$ cat config.mk
export PLATFORM = asap7
export DESIGN_NAME = uart_frame_assembler_flat
export DESIGN_NICKNAME = d
export VERILOG_FILES = /design/src/rtl/uart_frame_assembler_if.sv /design/src/rtl/uart_frame_assembler.sv /design/src/flat_wrapper.sv
export SDC_FILE = /design/constraint.sdc
export NUM_CORES = 1
export LEC_CHECK = 0
export BUFFER_PORTS_ARGS = -buffer_cell BUFx2_ASAP7_75t_R
export CAP_MARGIN = 20
export CELL_PAD_IN_SITES_DETAIL_PLACEMENT = 1
export CELL_PAD_IN_SITES_GLOBAL_PLACEMENT = 1
export CORE_ASPECT_RATIO = 1.25
export CORE_UTILIZATION = 35
export CORNER = WC
export DETAILED_ROUTE_END_ITERATION = 8
export PLACE_DENSITY_LB_ADDON = 0.3
export REMOVE_ABC_BUFFERS = 1
export SETUP_SLACK_MARGIN = 15.0
export SLEW_MARGIN = 0
export SYNTH_ARGS = -nofsm -noshare
export SYNTH_HDL_FRONTEND = slang
export SYNTH_SLANG_ARGS = --single-unit
export TNS_END_PERCENT = 30
$ cat constraint.sdc
# times in ps, capacitances in fF
create_clock -name CLK100MHZ -period 440 [get_ports CLK100MHZ]
set_input_delay 88 -clock CLK100MHZ [delete_from_list [all_inputs] [get_ports CLK100MHZ]]
set_output_delay 88 -clock CLK100MHZ [all_outputs]
set_load 1 [all_outputs]
$ cat src/rtl/uart_frame_assembler_if.sv
// Byte-in / word-out bundle for uart_frame_assembler: UART receive strobe, word FIFO handshake, frame status.
interface uart_frame_assembler_if #(
  parameter int WORD_BYTES = 2
);
  logic [7:0]              RX_DATA;
  logic                    RX_DONE;
  logic [8*WORD_BYTES-1:0] WORD_OUT;
  logic                    WORD_VALID;
  logic                    WORD_READY;
  logic                    FRAME_DONE;
  logic                    FRAME_ERR;
  logic                    OVF_STICKY;

  // WORD_OUT transfers on every cycle where WORD_VALID && WORD_READY; VALID never depends on READY,
  // and RX_DONE is a one-cycle strobe with no back-pressure.
  modport master (
    output RX_DATA, RX_DONE, WORD_READY,
    input  WORD_OUT, WORD_VALID, FRAME_DONE, FRAME_ERR, OVF_STICKY
  );

  modport slave (
    input  RX_DATA, RX_DONE, WORD_READY,
    output WORD_OUT, WORD_VALID, FRAME_DONE, FRAME_ERR, OVF_STICKY
  );
endinterface

$ cat src/rtl/uart_frame_assembler.sv
// Assembles SYNC/LEN/payload[/CHK] UART frames into little-endian words behind a FWFT word FIFO.
// Define UART_FRAME_CHECKSUM_EN to expect and verify a trailing mod-256 checksum byte.
module uart_frame_assembler #(
  parameter int         WORD_BYTES = 2,
  parameter logic [7:0] SYNC_BYTE  = 8'hA5,
  parameter int         FIFO_DEPTH = 4
) (
  input  logic                 CLK100MHZ,
  input  logic                 RESET,
  uart_frame_assembler_if.slave bus,
  output logic [1:0]           state_dbg
);
  localparam int WW = 8 * WORD_BYTES;
  localparam int BW = (WORD_BYTES > 1) ? $clog2(WORD_BYTES) : 1;
  localparam int AW = $clog2(FIFO_DEPTH);
  localparam logic [BW-1:0] LAST_BYTE = BW'(WORD_BYTES - 1);

`ifdef UART_FRAME_CHECKSUM_EN
  typedef enum logic [1:0] {S_SYNC = 2'd0, S_LEN = 2'd1, S_PAYLOAD = 2'd2, S_CHK = 2'd3} state_t;
`else
  typedef enum logic [1:0] {S_SYNC = 2'd0, S_LEN = 2'd1, S_PAYLOAD = 2'd2} state_t;
`endif

  state_t          state, state_next;
  logic [7:0]      len_q;
  logic [7:0]      word_cnt;
  logic [BW-1:0]   byte_cnt;
  logic [WW-1:0]   word_acc, word_next;
  logic            frame_ovf, ovf_sticky;
  logic            last_byte, last_word;
  logic            push, pop, full, blocked, push_ok, drop;
  logic            frame_done, frame_err;
`ifdef UART_FRAME_CHECKSUM_EN
  logic [7:0]      chk;
`endif

  logic [WW-1:0]   mem [FIFO_DEPTH];
  logic [AW-1:0]   rd_ptr, wr_ptr;
  logic [AW:0]     count;
  logic [WW-1:0]   last_out;

  assign last_byte = (byte_cnt == LAST_BYTE);
  assign last_word = (word_cnt == len_q - 8'd1);
  assign full      = (count == (AW+1)'(FIFO_DEPTH));
  assign pop       = (count != '0) && bus.WORD_READY;
  // A simultaneous pop frees the slot, so a push into a full FIFO is only lost when nothing leaves.
  assign blocked   = full && !pop;
  assign push_ok   = push && !blocked;
  assign drop      = push && blocked;

  always_comb begin
    word_next = word_acc;
    word_next[{byte_cnt, 3'b000} +: 8] = bus.RX_DATA;
  end

  always_ff @(posedge CLK100MHZ or posedge RESET) begin
    if (RESET) state <= S_SYNC;
    else       state <= state_next;
  end

  always_comb begin
    state_next = state;
    push       = 1'b0;
    frame_done = 1'b0;
    frame_err  = 1'b0;
    if (bus.RX_DONE) begin
      unique case (state)
        S_SYNC: if (bus.RX_DATA == SYNC_BYTE) state_next = S_LEN;
        S_LEN: begin
          if (bus.RX_DATA == 8'd0) begin
            frame_err  = 1'b1;
            state_next = S_SYNC;
          end else begin
            state_next = S_PAYLOAD;
          end
        end
        S_PAYLOAD: begin
          if (last_byte) begin
            push = 1'b1;
            if (last_word) begin
`ifdef UART_FRAME_CHECKSUM_EN
              state_next = S_CHK;
`else
              state_next = S_SYNC;
              frame_err  = frame_ovf || blocked;
              frame_done = !(frame_ovf || blocked);
`endif
            end
          end
        end
`ifdef UART_FRAME_CHECKSUM_EN
        S_CHK: begin
          state_next = S_SYNC;
          if (bus.RX_DATA == chk && !frame_ovf) frame_done = 1'b1;
          else                                  frame_err  = 1'b1;
        end
`endif
        default: state_next = S_SYNC;
      endcase
    end
  end

  always_ff @(posedge CLK100MHZ or posedge RESET) begin
    if (RESET) begin
      len_q      <= '0;
      word_cnt   <= '0;
      byte_cnt   <= '0;
      word_acc   <= '0;
      frame_ovf  <= 1'b0;
      ovf_sticky <= 1'b0;
`ifdef UART_FRAME_CHECKSUM_EN
      chk        <= '0;
`endif
    end else begin
      if (drop) ovf_sticky <= 1'b1;
      if (bus.RX_DONE) begin
        if (state == S_LEN) begin
          len_q     <= bus.RX_DATA;
          word_cnt  <= '0;
          byte_cnt  <= '0;
          word_acc  <= '0;
          frame_ovf <= 1'b0;
`ifdef UART_FRAME_CHECKSUM_EN
          chk       <= bus.RX_DATA;
`endif
        end else if (state == S_PAYLOAD) begin
          word_acc <= word_next;
`ifdef UART_FRAME_CHECKSUM_EN
          chk      <= chk + bus.RX_DATA;
`endif
          if (drop) frame_ovf <= 1'b1;
          if (last_byte) begin
            byte_cnt <= '0;
            word_cnt <= word_cnt + 8'd1;
          end else begin
            byte_cnt <= byte_cnt + BW'(1);
          end
        end
      end
    end
  end

  always_ff @(posedge CLK100MHZ) begin
    if (push_ok) mem[wr_ptr] <= word_next;
  end

  always_ff @(posedge CLK100MHZ or posedge RESET) begin
    if (RESET) begin
      rd_ptr   <= '0;
      wr_ptr   <= '0;
      count    <= '0;
      last_out <= '0;
    end else begin
      if (push_ok) wr_ptr <= wr_ptr + AW'(1);
      if (pop) begin
        rd_ptr   <= rd_ptr + AW'(1);
        last_out <= mem[rd_ptr];
      end
      unique case ({push_ok, pop})
        2'b10:   count <= count + (AW+1)'(1);
        2'b01:   count <= count - (AW+1)'(1);
        default: count <= count;
      endcase
    end
  end

  // When empty, WORD_OUT keeps showing the most recently consumed word.
  assign bus.WORD_OUT   = (count != '0) ? mem[rd_ptr] : last_out;
  assign bus.WORD_VALID = (count != '0);
  assign bus.FRAME_DONE = frame_done;
  assign bus.FRAME_ERR  = frame_err;
  assign bus.OVF_STICKY = ovf_sticky;
  assign state_dbg      = state;
endmodule

$ cat src/flat_wrapper.sv
// flat-port wrapper written by rule: the top's interface ports become plain ports
module uart_frame_assembler_flat 
#(
  parameter int         WORD_BYTES = 2,
  parameter logic [7:0] SYNC_BYTE  = 8'hA5,
  parameter int         FIFO_DEPTH = 4
)
  (CLK100MHZ, RESET, state_dbg, bus_RX_DATA, bus_RX_DONE, bus_WORD_READY, bus_WORD_OUT, bus_WORD_VALID, bus_FRAME_DONE, bus_FRAME_ERR, bus_OVF_STICKY);
  uart_frame_assembler_if #(.WORD_BYTES(WORD_BYTES)) bus_i ();
  input  logic CLK100MHZ;
  input  logic RESET;
  output logic [1:0] state_dbg;
  input wire logic [$bits(bus_i.RX_DATA)-1:0] bus_RX_DATA;
  input wire logic [$bits(bus_i.RX_DONE)-1:0] bus_RX_DONE;
  input wire logic [$bits(bus_i.WORD_READY)-1:0] bus_WORD_READY;
  output wire logic [$bits(bus_i.WORD_OUT)-1:0] bus_WORD_OUT;
  output wire logic [$bits(bus_i.WORD_VALID)-1:0] bus_WORD_VALID;
  output wire logic [$bits(bus_i.FRAME_DONE)-1:0] bus_FRAME_DONE;
  output wire logic [$bits(bus_i.FRAME_ERR)-1:0] bus_FRAME_ERR;
  output wire logic [$bits(bus_i.OVF_STICKY)-1:0] bus_OVF_STICKY;
  assign bus_i.RX_DATA = bus_RX_DATA;
  assign bus_i.RX_DONE = bus_RX_DONE;
  assign bus_i.WORD_READY = bus_WORD_READY;
  assign bus_WORD_OUT = bus_i.WORD_OUT;
  assign bus_WORD_VALID = bus_i.WORD_VALID;
  assign bus_FRAME_DONE = bus_i.FRAME_DONE;
  assign bus_FRAME_ERR = bus_i.FRAME_ERR;
  assign bus_OVF_STICKY = bus_i.OVF_STICKY;
  uart_frame_assembler #(.WORD_BYTES(WORD_BYTES), .SYNC_BYTE(SYNC_BYTE), .FIFO_DEPTH(FIFO_DEPTH)) u_core (.CLK100MHZ(CLK100MHZ), .RESET(RESET), .bus(bus_i), .state_dbg(state_dbg));
endmodule
Yosys cells after proc, flatten, opt, wreduce, memory -nomap -nowiden
Memory sizes are Yosys's and may differ from the RTL's.
Cells that the tools add are included.
Storage, ports and cells
  register bits: 60
  latch bits: 0
  input port bits: 12
  memory bits (writable): 64
  bits in read-only memories: 0
  output and inout bits: 22
  memories: 1
Cells by class
  reduce and logical (&&, ||, !) cells: 20
  eq/ne operators: 10
  $lt $le $gt $ge: 0
  shift-type cells: 2
  add/sub/neg operators: 8
  multiply operators: 0
  bitwise gates (word level): 0
  div/mod/pow operators: 0
  mux-type cells: 33
Memories
  u_core.mem: words 4, width 16, read ports 1, clocked after Yosys merged registers in 0, write ports 1, RTL line uart_frame_assembler.sv:37  | logic [WW-1:0] mem [FIFO_DEPTH];
Operators by type and width (number)
  $mux 16: 3
  $mux 8: 3
  $mux 1: 19
  $bwmux 16: 1
  $shift 8x6->16 const A: 1
  $shiftx 8x6->16: 1
  $add 8x1->8 const B: 1
  $eq 8x8->1: 1
  $eq 8x8->1 const B: 1
  $logic_not 8->1: 1
  $mux 2: 4
  $reduce_bool 2->1: 4
  $sub 8x1->8 const B: 1
  $ne 2x1->1 const B: 3
  $neg 4->6: 1
  $pmux 2 s3: 1
  $pmux 3 s2: 1
  $reduce_and 3->1: 2
  $add 2x1->2 const B: 2
  $eq 2x1->1 const B: 2
  $eq 2x2->1 const B: 2
  $logic_and 1x1->1: 4
  $reduce_and 2->1: 2
  $reduce_and 4->1: 1
  other kinds (9): 11

Longest topological paths before layout
Gate-level depths: netlist of run 1.
  depth after elaboration: 10
  depth in mapped cells: 10
  mapped depth without buffers: 6

Least setup slack after synthesis of run 1
OpenSTA, ideal clock, no wires.
  kind: reg2out
  start point: register u_core.len_q[0]
  end point: output port bus_FRAME_ERR
  slack: -48.4 ps
  path buffers: 1
  cell stages (with the launch flop): 8
  arrival time: 400.4 ps
  cells stage by stage: DFFASRHQNx1 AND4x1 AND2x2 AND3x1 XNOR2x2 AND4x1 AO32x1 BUFx2
Between the ends
  cells in the longest elaborated chain, start to end: 6
RTL lines
  from (decl): RTL line uart_frame_assembler.sv:25  | logic [7:0] len_q;
  from (signal assigned): RTL line uart_frame_assembler.sv:118  | len_q <= bus.RX_DATA;
  $sub 8x1->8: RTL line uart_frame_assembler.sv:43  | assign last_word = (word_cnt == len_q - 8'd1);
  $eq 8x8->1: RTL line uart_frame_assembler.sv:43
  $mux 1: RTL line uart_frame_assembler.sv:80  | if (last_word) begin
  $mux 1: RTL line uart_frame_assembler.sv:78  | if (last_byte) begin
  $pmux 1 s2: RTL line uart_frame_assembler.sv:67  | unique case (state)
  $mux 1: RTL line uart_frame_assembler.sv:66  | if (bus.RX_DONE) begin
  to (decl): RTL line flat_wrapper.sv:19  | output wire logic [$bits(bus_i.FRAME_ERR)-1:0] bus_FRAME_ERR;
No other way between the ends.

Final worst setup path of run 1
  start point: register u_core.len_q[1]
  end point: output port bus_FRAME_DONE
Between the ends
  cells in the longest elaborated chain, start to end: 6
RTL lines
  $sub 8x1->8: RTL line uart_frame_assembler.sv:43
  $eq 8x8->1: RTL line uart_frame_assembler.sv:43
  $mux 1: RTL line uart_frame_assembler.sv:80
  $mux 1: RTL line uart_frame_assembler.sv:78
  $mux 1: RTL line uart_frame_assembler.sv:67
  $mux 1: RTL line uart_frame_assembler.sv:66
  to (decl): RTL line flat_wrapper.sv:18  | output wire logic [$bits(bus_i.FRAME_DONE)-1:0] bus_FRAME_DONE;
No other way between the ends.

==> flow_summary.toml, run 1 <==
[run_status]
status = "complete, but fails checks"
violations = "negative setup slack"

[power_and_ir_drop]
power.total_w = 0.00165
clkPwrFrac_pct = 19.9
p_int_w = 0.00113
sw_frac_of_total_pct = 31.8
p_leak_nw = 1240
power_frac_comb_pct = 47.2
power.switching_w = 0.000525
vdd_drop_max_mv = 3.40
sequentialPowerShare_pct = 32.9
power.density_nw_per_um2 = 14500

[placed_design]
placed_cell_area_sq_um = 103
port_buffers = 33
gp_congestion = 0.539
placedCellCount = 930
hpwl_um = 1360

[sta]
slew_viol_final = 0
worst_pin_slew_ps = 180
finalCritPeriodShare_pct = 144
finalSetupViolCount = 27
max_freq_mhz = 1580
setup_tns_ps = -2266
finalHoldViolCount = 0
slew_headroom_pct = 43.7
fin_ws_ps = -193
grt_setup_unrepaired = "yes"
skew_ps = 7.79
fin_crit_ps = 633

[finish]
syn_to_final_growth_pct = 23.0
fin_util_pct = 43.5
fin_area_sq_um = 114
diodes = 0
drive_gt1_share_pct = 40.4
instances_no_fill = 985
final_nets = 850
layout_common_cells = "113 x NAND2x1, 113 x OA21x2, 74 x AO21x1"

[floorplan]
start_util_pct = 35.3
dieHeight_um = 20.2
fp-row-count = 67
ioPinCount = 34
core_sq_um = 262
dieArea_sq_um = 334
die_w_um = 16.5

[worst_setup_path]
cpMostUsedCell = "AND4x1"
ff2ff_path_depth = 7
startpoint = "u_core.len_q[1]"
start_kind = "register"
critPathKind = "reg2out"
end_kind = "output pin"
crit_arrival_ps = 545
worst-path-max-fanout = 4
worstPathCellList = "XOR2x2 > AND3x1 > AO21x1 > AND4x1 > AND4x2 > AND4x1 > BUFx3"
cp.required_ps = 352
critical_path_buf_inv_count = 1
r2r-start = "u_core.byte_cnt"
path_delay_family = "simple AND/OR/NAND/NOR gates"
timing.rr.end = "u_core.mem[1][12]"
worst_path_max_delay_cell = "DFFASRHQNx1"
r2r_slack_ps = -6
crit_path_max_incr_delay_ps = 109

[global_routing]
grtUsageTotal_pct = 7.45
grt_pass1_vias = 6434
overflow = 0
grt_pass1_wl_um = 3220
grt_max_degree = 35

[routing]
detail_route.vias_per_cell = 6.51
drc = 0
totalWireLength_um = 2000
wl_per_cell_um = 2.03
ant_nets = 0
drt_iter0_markers = 119
drtPass1Iterations = 3
wl_m4_um = 107
vias = 6413
dr_wl_m3_um = 1090
m2_length_um = 770

[synthesis]
synth_warnings = 1
synth_seq_cells = 124
ys_types = 28
ys.flop_type = "DFFHQNx1"
synth_cells = 683
async_flop_share_pct = 48.4
ys_seq_area_share_pct = 44.8
synth.avg_cell_area_sq_um = 0.135
syn_area_sq_um = 92.5

[cts]
cts_buffers = 17
cts_tree = "done"
path_clk_slew_ps = 24
insertion_delay_ps = 124
clk_root_buffer_cell = "BUFx4"
cts_sinks = 124
htree_num_levels = 4
cts_buffer_depth = 2

[min_path]
holdCritPathClass = "in2async"

[job]
maxCapViolations = 0
==> repair_timing <==
item / in CTS / in global routing
pin swaps: 23 / 28
cloned: 5 / 1
endpoints found under the hold margin: 0 / 3
endpoints found under the setup margin: 71 / 92
resized for setup: 54 / 32
hold buffers: 0 / 3
setup buffers: 10 / 6
==> metrics by stage <==
stage	worst slack (ps)	hold WS, ps
6_report	-193	5.36
3_5_place_dp	-70.9	86.5
3_3_place_gp	-73.5	83.9
2_1_floorplan	-255	77.6
5_1_grt	-219	0.647
4_1_cts	-202	3.17
==> metal layers <==
metal	up-vias	GRT usage, %	part of all wire [%]
M1	2495	-	-
M2	3668	15.5	38
M3	214	16.8	54
M4	36	1.84	5.3
M5	0	1.74	1.6
M6	0	0	0
M7	-	0	0
==> state kept, by name, summed over array words and instances, names as in the netlist, 2 cells and up <==
| signal | cells |
|---|---|
| u_core.word_acc | 16 |
| u_core.wr_ptr | 2 |
| u_core.last_out | 16 |
| u_core.len_q | 8 |
| u_core.count | 3 |
| u_core.state_dbg | 2 |
| u_core.mem | 64 |
| u_core.word_cnt | 8 |
| u_core.rd_ptr | 2 |
==> power groups by stage <==
| stage | registers (W) | clock network (W) | logic [W] |
|---|---|---|---|
| floorplan | 0.000576 | 0 | 0.000516 |
| global placement | 0.000544 | 0 | 0.000684 |
| detailed placement | 0.000548 | 0 | 0.000693 |
| CTS | 0.000541 | 0.000333 | 0.000767 |
| global route | 0.000552 | 0.000343 | 0.000822 |
| finish | 0.000544 | 0.000329 | 0.000779 |
==> cell type report <==
cell class                 count  area [sq um]
clock inverter                 9         0.787
inverter                      59          2.67
fill                        1626           148
multi-input combinational    455          45.0
timing repair buffer         121          12.0
tie                           60          2.62
sequential                   124          41.4
tap                          134          3.91
clock buffer                  23          5.39
==> kinds of logic after synthesis <==
logic type                Yosys count  share of synthesized area, %
and+or+nand+nor                   219                          21.0
AOI/OAI and AO/OA                 215                          23.1
DFF                               124                          44.8
buffers and inverters             103                          7.47
xor gates and xnor gates           21                          3.64
other                               1                        0.0473
==> synthesized netlist by cell type, drive strengths merged (2+ instances only) <==
master     instances  area [sq um]
INV               59          2.60
BUF               44          4.32
AND2              13          1.14
OAI22              3         0.437
XNOR2             13          2.08
AND4               8         0.816
OR5                2         0.233
OR2                5         0.437
OA211             18          2.10
NAND2            126          11.1
DFFASRHQN         60          22.7
XOR2               8          1.28
AND3               9         0.787
OAI21              4         0.467
NOR2              40          3.50
OA21             113          11.5
AO21              75          6.56
OR4                4         0.408
DFFHQN            64          18.7
OR3               12          1.05
==> worst max path at each step <==
stage	end	slack (ps)	cells after the start
2_1_floorplan	bus_WORD_OUT[0]	-255	4
3_3_place_gp	bus_FRAME_DONE	-73	7
3_5_place_dp	bus_FRAME_DONE	-71	7
4_1_cts	bus_FRAME_DONE	-202	7
5_1_grt	bus_FRAME_DONE	-219	7
6_report	bus_FRAME_DONE	-193	7
Note: power is estimated with default switching activity, not from simulation.
==> inputs of run 2 (changes only) <==
--- a/config.mk
+++ b/config.mk
@@ -10,13 +10,13 @@
 export CELL_PAD_IN_SITES_DETAIL_PLACEMENT = 1
 export CELL_PAD_IN_SITES_GLOBAL_PLACEMENT = 1
 export CORE_ASPECT_RATIO = 1.25
-export CORE_UTILIZATION = 35
+export CORE_UTILIZATION = 50
 export CORNER = WC
 export DETAILED_ROUTE_END_ITERATION = 8
 export PLACE_DENSITY_LB_ADDON = 0.3
 export REMOVE_ABC_BUFFERS = 1
 export SETUP_SLACK_MARGIN = 15.0
-export SLEW_MARGIN = 0
+export SLEW_MARGIN = 20
 export SYNTH_ARGS = -nofsm -noshare
 export SYNTH_HDL_FRONTEND = slang
 export SYNTH_SLANG_ARGS = --single-unit
==> constraint.sdc (replaced) <==
# times in ps, capacitances in fF
create_clock -name CLK100MHZ -period 700 [get_ports CLK100MHZ]
set_input_delay 140 -clock CLK100MHZ [delete_from_list [all_inputs] [get_ports CLK100MHZ]]
set_output_delay 140 -clock CLK100MHZ [all_outputs]
set_load 1 [all_outputs]
==> run 2 against run 1 <==
Compared with the run above:
- routed wire length decreased by 8.0%
- setup slack improved by 210 ps
- clock-buffer cell count is 5 higher
- sequential power fell by 36%
- the run now ends clean
- worst hold slack better by 28 ps
- via count down 4.0%
- cell count shrank 8.7%
==> flow_summary.toml, run 2 (synthesized netlist as in run 1, its figures left out) <==
[run_status]
status = "completed"

[sta]
slew_headroom_pct = 27.6
skew_ps = 7.66
finalSetupViolCount = 0
finalCritPeriodShare_pct = 96.9
finalHoldViolCount = 0
fin_ws_ps = 21.7
slew_viol_final = 0
setup_tns_ps = 0
grt_setup_unrepaired = "yes"
max_freq_mhz = 1470
worst_pin_slew_ps = 232
fin_crit_ps = 678

[worst_setup_path]
r2r-start = "u_core.state_dbg[0]"
critPathKind = "reg2out"
cp.required_ps = 560
crit_arrival_ps = 538
worst_path_max_delay_cell = "DFFASRHQNx1"
start_kind = "register"
startpoint = "u_core.len_q[1]"
cpMostUsedCell = "AND4x1"
critical_path_buf_inv_count = 1
crit_path_max_incr_delay_ps = 102
end_kind = "output pin"
path_delay_family = "simple AND/OR/NAND/NOR gates"
worstPathCellList = "AND4x1 > AND2x4 > XNOR2x2 > AND4x1 > AND4x2 > AND4x1 > BUFx3"
worst-path-max-fanout = 4

[finish]
largest-register = "u_core.mem"
nFillCells = 1299
largest_registers = "u_core.mem: 64 flops, u_core.last_out: 16 flops, u_core.word_acc: 16 flops"
drive_gt1_share_pct = 33.4
mostFrequentLayoutCell = "NAND2x1"
diodes = 0
largest_reg_flops = 64
layout_common_cells = "125 x NAND2x1, 113 x OA21x2, 75 x AO21x1"
syn_to_final_growth_pct = 12.6
final_nets = 786

[cts]
cts_tree = "done"
path_clk_slew_ps = 22
cts_buffers = 17
clk_root_buffer_cell = "BUFx4"
cts_sinks = 124
cts_buffer_depth = 2
hold_buffers = 0
htree_num_levels = 4
insertion_delay_ps = 122

[floorplan]
dieHeight_um = 17.2
dieArea_sq_um = 244
start_util_pct = 50.6
fp-row-count = 56
core_sq_um = 183
ioPinCount = 34
die_w_um = 14.2

[power_and_ir_drop]
clkPwrFrac_pct = 19.0
sequentialPowerShare_pct = 37.4
power_frac_comb_pct = 43.5
p_int_w = 0.000631
power.switching_w = 0.000302
p_leak_nw = 1050
vdd_drop_max_mv = 2.20
power.density_nw_per_um2 = 8960
sw_frac_of_total_pct = 32.3

[routing]
vias = 6158
drc = 0
m2_length_um = 662
ant_nets = 0
totalWireLength_um = 1840
wl_m4_um = 116
drt_iter0_markers = 147
drtPass1Iterations = 4
detail_route.vias_per_cell = 6.85
wl_per_cell_um = 2.05
dr_wl_m3_um = 1030

[placed_design]
dp_slack_ps = 125
gp_congestion = 0.535
port_buffers = 33
hpwl_um = 1220

[global_routing]
grt_pass1_wl_um = 2970
grt_max_degree = 49
grtUsageTotal_pct = 9.51
grt_pass1_vias = 6220
overflow = 0

[min_path]
holdCritPathClass = "in2async"

[job]
maxCapViolations = 0
run 2: metal layers:
| metal | part of all wire [%] | GRT usage, % |
|---|---|---|
| M7 | 0 | 0 |
| M6 | 0 | 0 |
| M5 | 2.0 | 2.47 |
| M4 | 6.3 | 2.17 |
| M3 | 56 | 21.3 |
| M2 | 36 | 20.0 |
run 2: final cells by class:
class / instances / area, sq um / share of cell area [%]
Sequential cell: 124 / 41.4 / 39.8
Clock inverter: 4 / 0.292 / 0.280
Inverter: 59 / 2.62 / 2.52
Timing Repair Buffer: 57 / 4.77 / 4.58
Clock buffer: 28 / 4.96 / 4.76
Tap cell: 112 / 3.27 / 3.14
Tie cell: 60 / 2.62 / 2.52
Multi-Input combinational cell: 455 / 44.2 / 42.5
run 2: what timing repair did:
item,in CTS,in global routing
gates resized for setup,1,2
pin swaps,2,3
setup buffers,6,1
setup endpoints to repair,2,4
run 2: metrics by stage:
step           total power (W)  hold slack (ps)  utilization (%)  area, sq um  cells
4_1_cts               0.000938             38.4             56.6          104    896
2_1_floorplan         0.000687             81.9                -         90.8    698
6_report              0.000934             33.7             57.0          104    899
5_1_grt               0.000968             25.4             57.0          104    899
3_5_place_dp          0.000758             86.5             53.5         97.8    858
3_3_place_gp          0.000746             85.2             53.5         97.8    858
run 2: power groups by stage:
stage | clock (W) | sequential (W) | combinational (W)
2_1_floorplan | 0 | 0.000362 | 0.000324
3_3_place_gp | 0 | 0.000351 | 0.000395
3_5_place_dp | 0 | 0.000354 | 0.000404
4_1_cts | 0.000179 | 0.000349 | 0.000409
5_1_grt | 0.000185 | 0.000354 | 0.000429
6_report | 0.000178 | 0.000349 | 0.000406
run 2: final timing paths:
kind                                  endpoint  slack (ps)  cells after the start
min in group CLK100MHZ     u_core.state_dbg[0]          41                      2
max in group asynchronous   u_core.last_out[2]         449                      5
setup / recovery                bus_FRAME_DONE          22                      7
hold reg to reg            u_core.word_acc[15]          87                      1
hold / removal                 u_core.count[0]          34                      2
setup reg to reg             u_core.mem[1][12]         169                      6
==> inputs of run 3 (changes only) <==
--- a/config.mk
+++ b/config.mk
@@ -5,6 +5,7 @@
 export SDC_FILE = /design/constraint.sdc
 export NUM_CORES = 1
 export LEC_CHECK = 0
+export ABC_AREA = 1
 export BUFFER_PORTS_ARGS = -buffer_cell BUFx2_ASAP7_75t_R
 export CAP_MARGIN = 20
 export CELL_PAD_IN_SITES_DETAIL_PLACEMENT = 1
==> run 3 against run 2 <==
Compared with the run above:
- sequential cell count did not move
- sequential power rose by 5%
- die area rose by 0.86%
- non-clock buffer count rose by 4
- global-route usage barely moved
- combinational power rose by 29%
- register-to-register slack improved by 33 ps
- cell count rose by 2.4%
- fmax rose by 0.16%
- largest power group unchanged
==> flow_summary.toml, run 3 <==
[placed_design]
gp_congestion = 0.544
placed_cell_area_sq_um = 97.8
dp_slack_ps = 109
port_buffers = 33
hpwl_um = 1270
placedCellCount = 870

[synthesis]
synth_cells = 712
synth_warnings = 1
synth_compound_area_share_pct = 22.7
async_flop_share_pct = 48.4
ys_seq_area_share_pct = 44.3
synth_seq_cells = 124
yosysMostFrequentCell = "AO21x1"
synth_area_leaders = "DFFASRHQNx1 24%, DFFHQNx1 20%, AO21x1 16%"
ys.flop_type = "DFFHQNx1"
synth.avg_cell_area_sq_um = 0.131
synth_top_area_cell = "DFFASRHQNx1"
syn_area_sq_um = 93.4
synth_comb_area_leader = "compound AO/OA/AOI/OAI gates"
synth_top_area_share_pct = 24.3
synth-adder-area-share_pct = 0
synth_simple_gate_area_share_pct = 22.0
synth_common_cells = "174 x AO21x1, 113 x NOR2x1, 72 x INVx1"
synth-xor-area-share_pct = 2.23
ys_types = 38

[routing]
drc = 0
highest_layer = "M5"
m2_length_um = 690
wl_m4_um = 101
drtPass1Iterations = 4
dr_wl_m3_um = 1050
drt_iter0_markers = 157
totalWireLength_um = 1870
vias = 6153
wl_per_cell_um = 2.03
detail_route.vias_per_cell = 6.68
ant_nets = 0

[finish]
ff_latch_area_sq_um = 41.4
multi_input_area_sq_um = 43.9
drive_gt1_share_pct = 20.6
largest_reg_flops = 64
final_nets = 808
diodes = 0
syn_to_final_growth_pct = 13.8
largest_registers = "u_core.mem: 64 flops, u_core.last_out: 16 flops, u_core.word_acc: 16 flops"
mostFrequentLayoutCell = "AO21x1"
nFillCells = 1303
largest-register = "u_core.mem"
layout_common_cells = "174 x AO21x1, 112 x NOR2x1, 69 x INVx1"
instances_no_fill = 921
fin_area_sq_um = 106

[floorplan]
ioPinCount = 34
dieArea_sq_um = 246
dieHeight_um = 17.3
start_util_pct = 50.9
fp-row-count = 56
die_w_um = 14.2
core_sq_um = 184

[global_routing]
grt_pass1_vias = 6174
overflow = 0
grtUsageTotal_pct = 9.55
grt_pass1_wl_um = 2990
grt_max_degree = 45

[sta]
slew_viol_final = 0
finalSetupViolCount = 0
worst_pin_slew_ps = 233
finalCritPeriodShare_pct = 96.8
grt_setup_unrepaired = "yes"
finalHoldViolCount = 0
fin_ws_ps = 22.7
fin_crit_ps = 677
max_freq_mhz = 1480
slew_headroom_pct = 27.1
setup_tns_ps = 0
skew_ps = 8.12
holdWs_ps = 50.9

[run_status]
status = "completed"

[worst_setup_path]
start_kind = "register"
critPathKind = "reg2out"
worst-path-max-fanout = 6
crit_arrival_ps = 537
end_kind = "output pin"
cp.required_ps = 560
ff2ff_path_depth = 7

[cts]
cts_tree = "done"
htree_num_levels = 4
hold_buffers = 0
cts_buffers = 17
insertion_delay_ps = 123
cts_sinks = 124
cts_buffer_depth = 2
clk_root_buffer_cell = "BUFx4"
path_clk_slew_ps = 22

[power_and_ir_drop]
power.density_nw_per_um2 = 10500
vdd_drop_max_mv = 2.43
p_leak_nw = 1030

[job]
maxCapViolations = 0

[min_path]
holdCritPathClass = "in2reg"
whs_path_depth = 2
## run 3: power by group
group / total [W] / switching (W) / internal, W
sequential: 0.000366 / 0.0000596 / 0.000306
combinational: 0.000525 / 0.000255 / 0.000270
clock: 0.000222 / 0.0000712 / 0.000151
## run 3: cells by family after synthesis
group / count (synthesis)
flops: 124
xor+xnor: 13
compound gates: 227
other cells: 1
buf+inv: 131
simple gates: 216
## run 3: worst paths after layout
path | start | endpoint | slack [ps]
max | u_core.len_q[1] | bus_FRAME_DONE | 23
min | bus_RX_DATA[4] | u_core.len_q[4] | 51
max reg2reg | u_core.count[0] | u_core.mem[3][0] | 202
min reg2reg | u_core.bus.OVF_STICKY | u_core.bus.OVF_STICKY | 82
max in group asynchronous | RESET | u_core.word_cnt[0] | 465
min in group asynchronous | RESET | u_core.last_out[0] | 70
## run 3: timing repair
item	4_1_cts	5_1_grt
setup endpoints to repair	13	18
pin swaps	0	4
gates cloned	0	0
gates resized for setup	2	6
setup buffers	5	12
## run 3: stage by stage
stage | utilization [%] | power, W
6_report | 57.9 | 0.00111
5_1_grt | 57.9 | 0.00115
2_1_floorplan | - | 0.000784
3_5_place_dp | 53.3 | 0.000877
4_1_cts | 57.2 | 0.00110
3_3_place_gp | 53.3 | 0.000861
## run 3: layout make-up
type	instances	share of cell area (%)
well taps	112	3.07
multi-input cells	456	41.3
clock buffers	26	5.77
flip-flops and latches	124	38.9
tie cells	60	2.47
inverters	76	3.29
clock inverters	6	0.535
repair buffers	61	4.61
## run 3: worst max-delay path: stages, from the launching register on
cell and delay (ps):
DFFASRHQNx1 106, BUFx3 46, NAND3x2 34, XOR2x2 49, XOR2x2 51, NOR3x1 23, NAND3x1 44, NOR3x1 25
BUFx2 35
## run 3: metal layers
metal	vias up	track usage (%)
M7	-	0
M6	0	0
M5	0	2.19
M4	43	2.16
M3	236	21.7
M2	3452	20.0
M1	2422	-
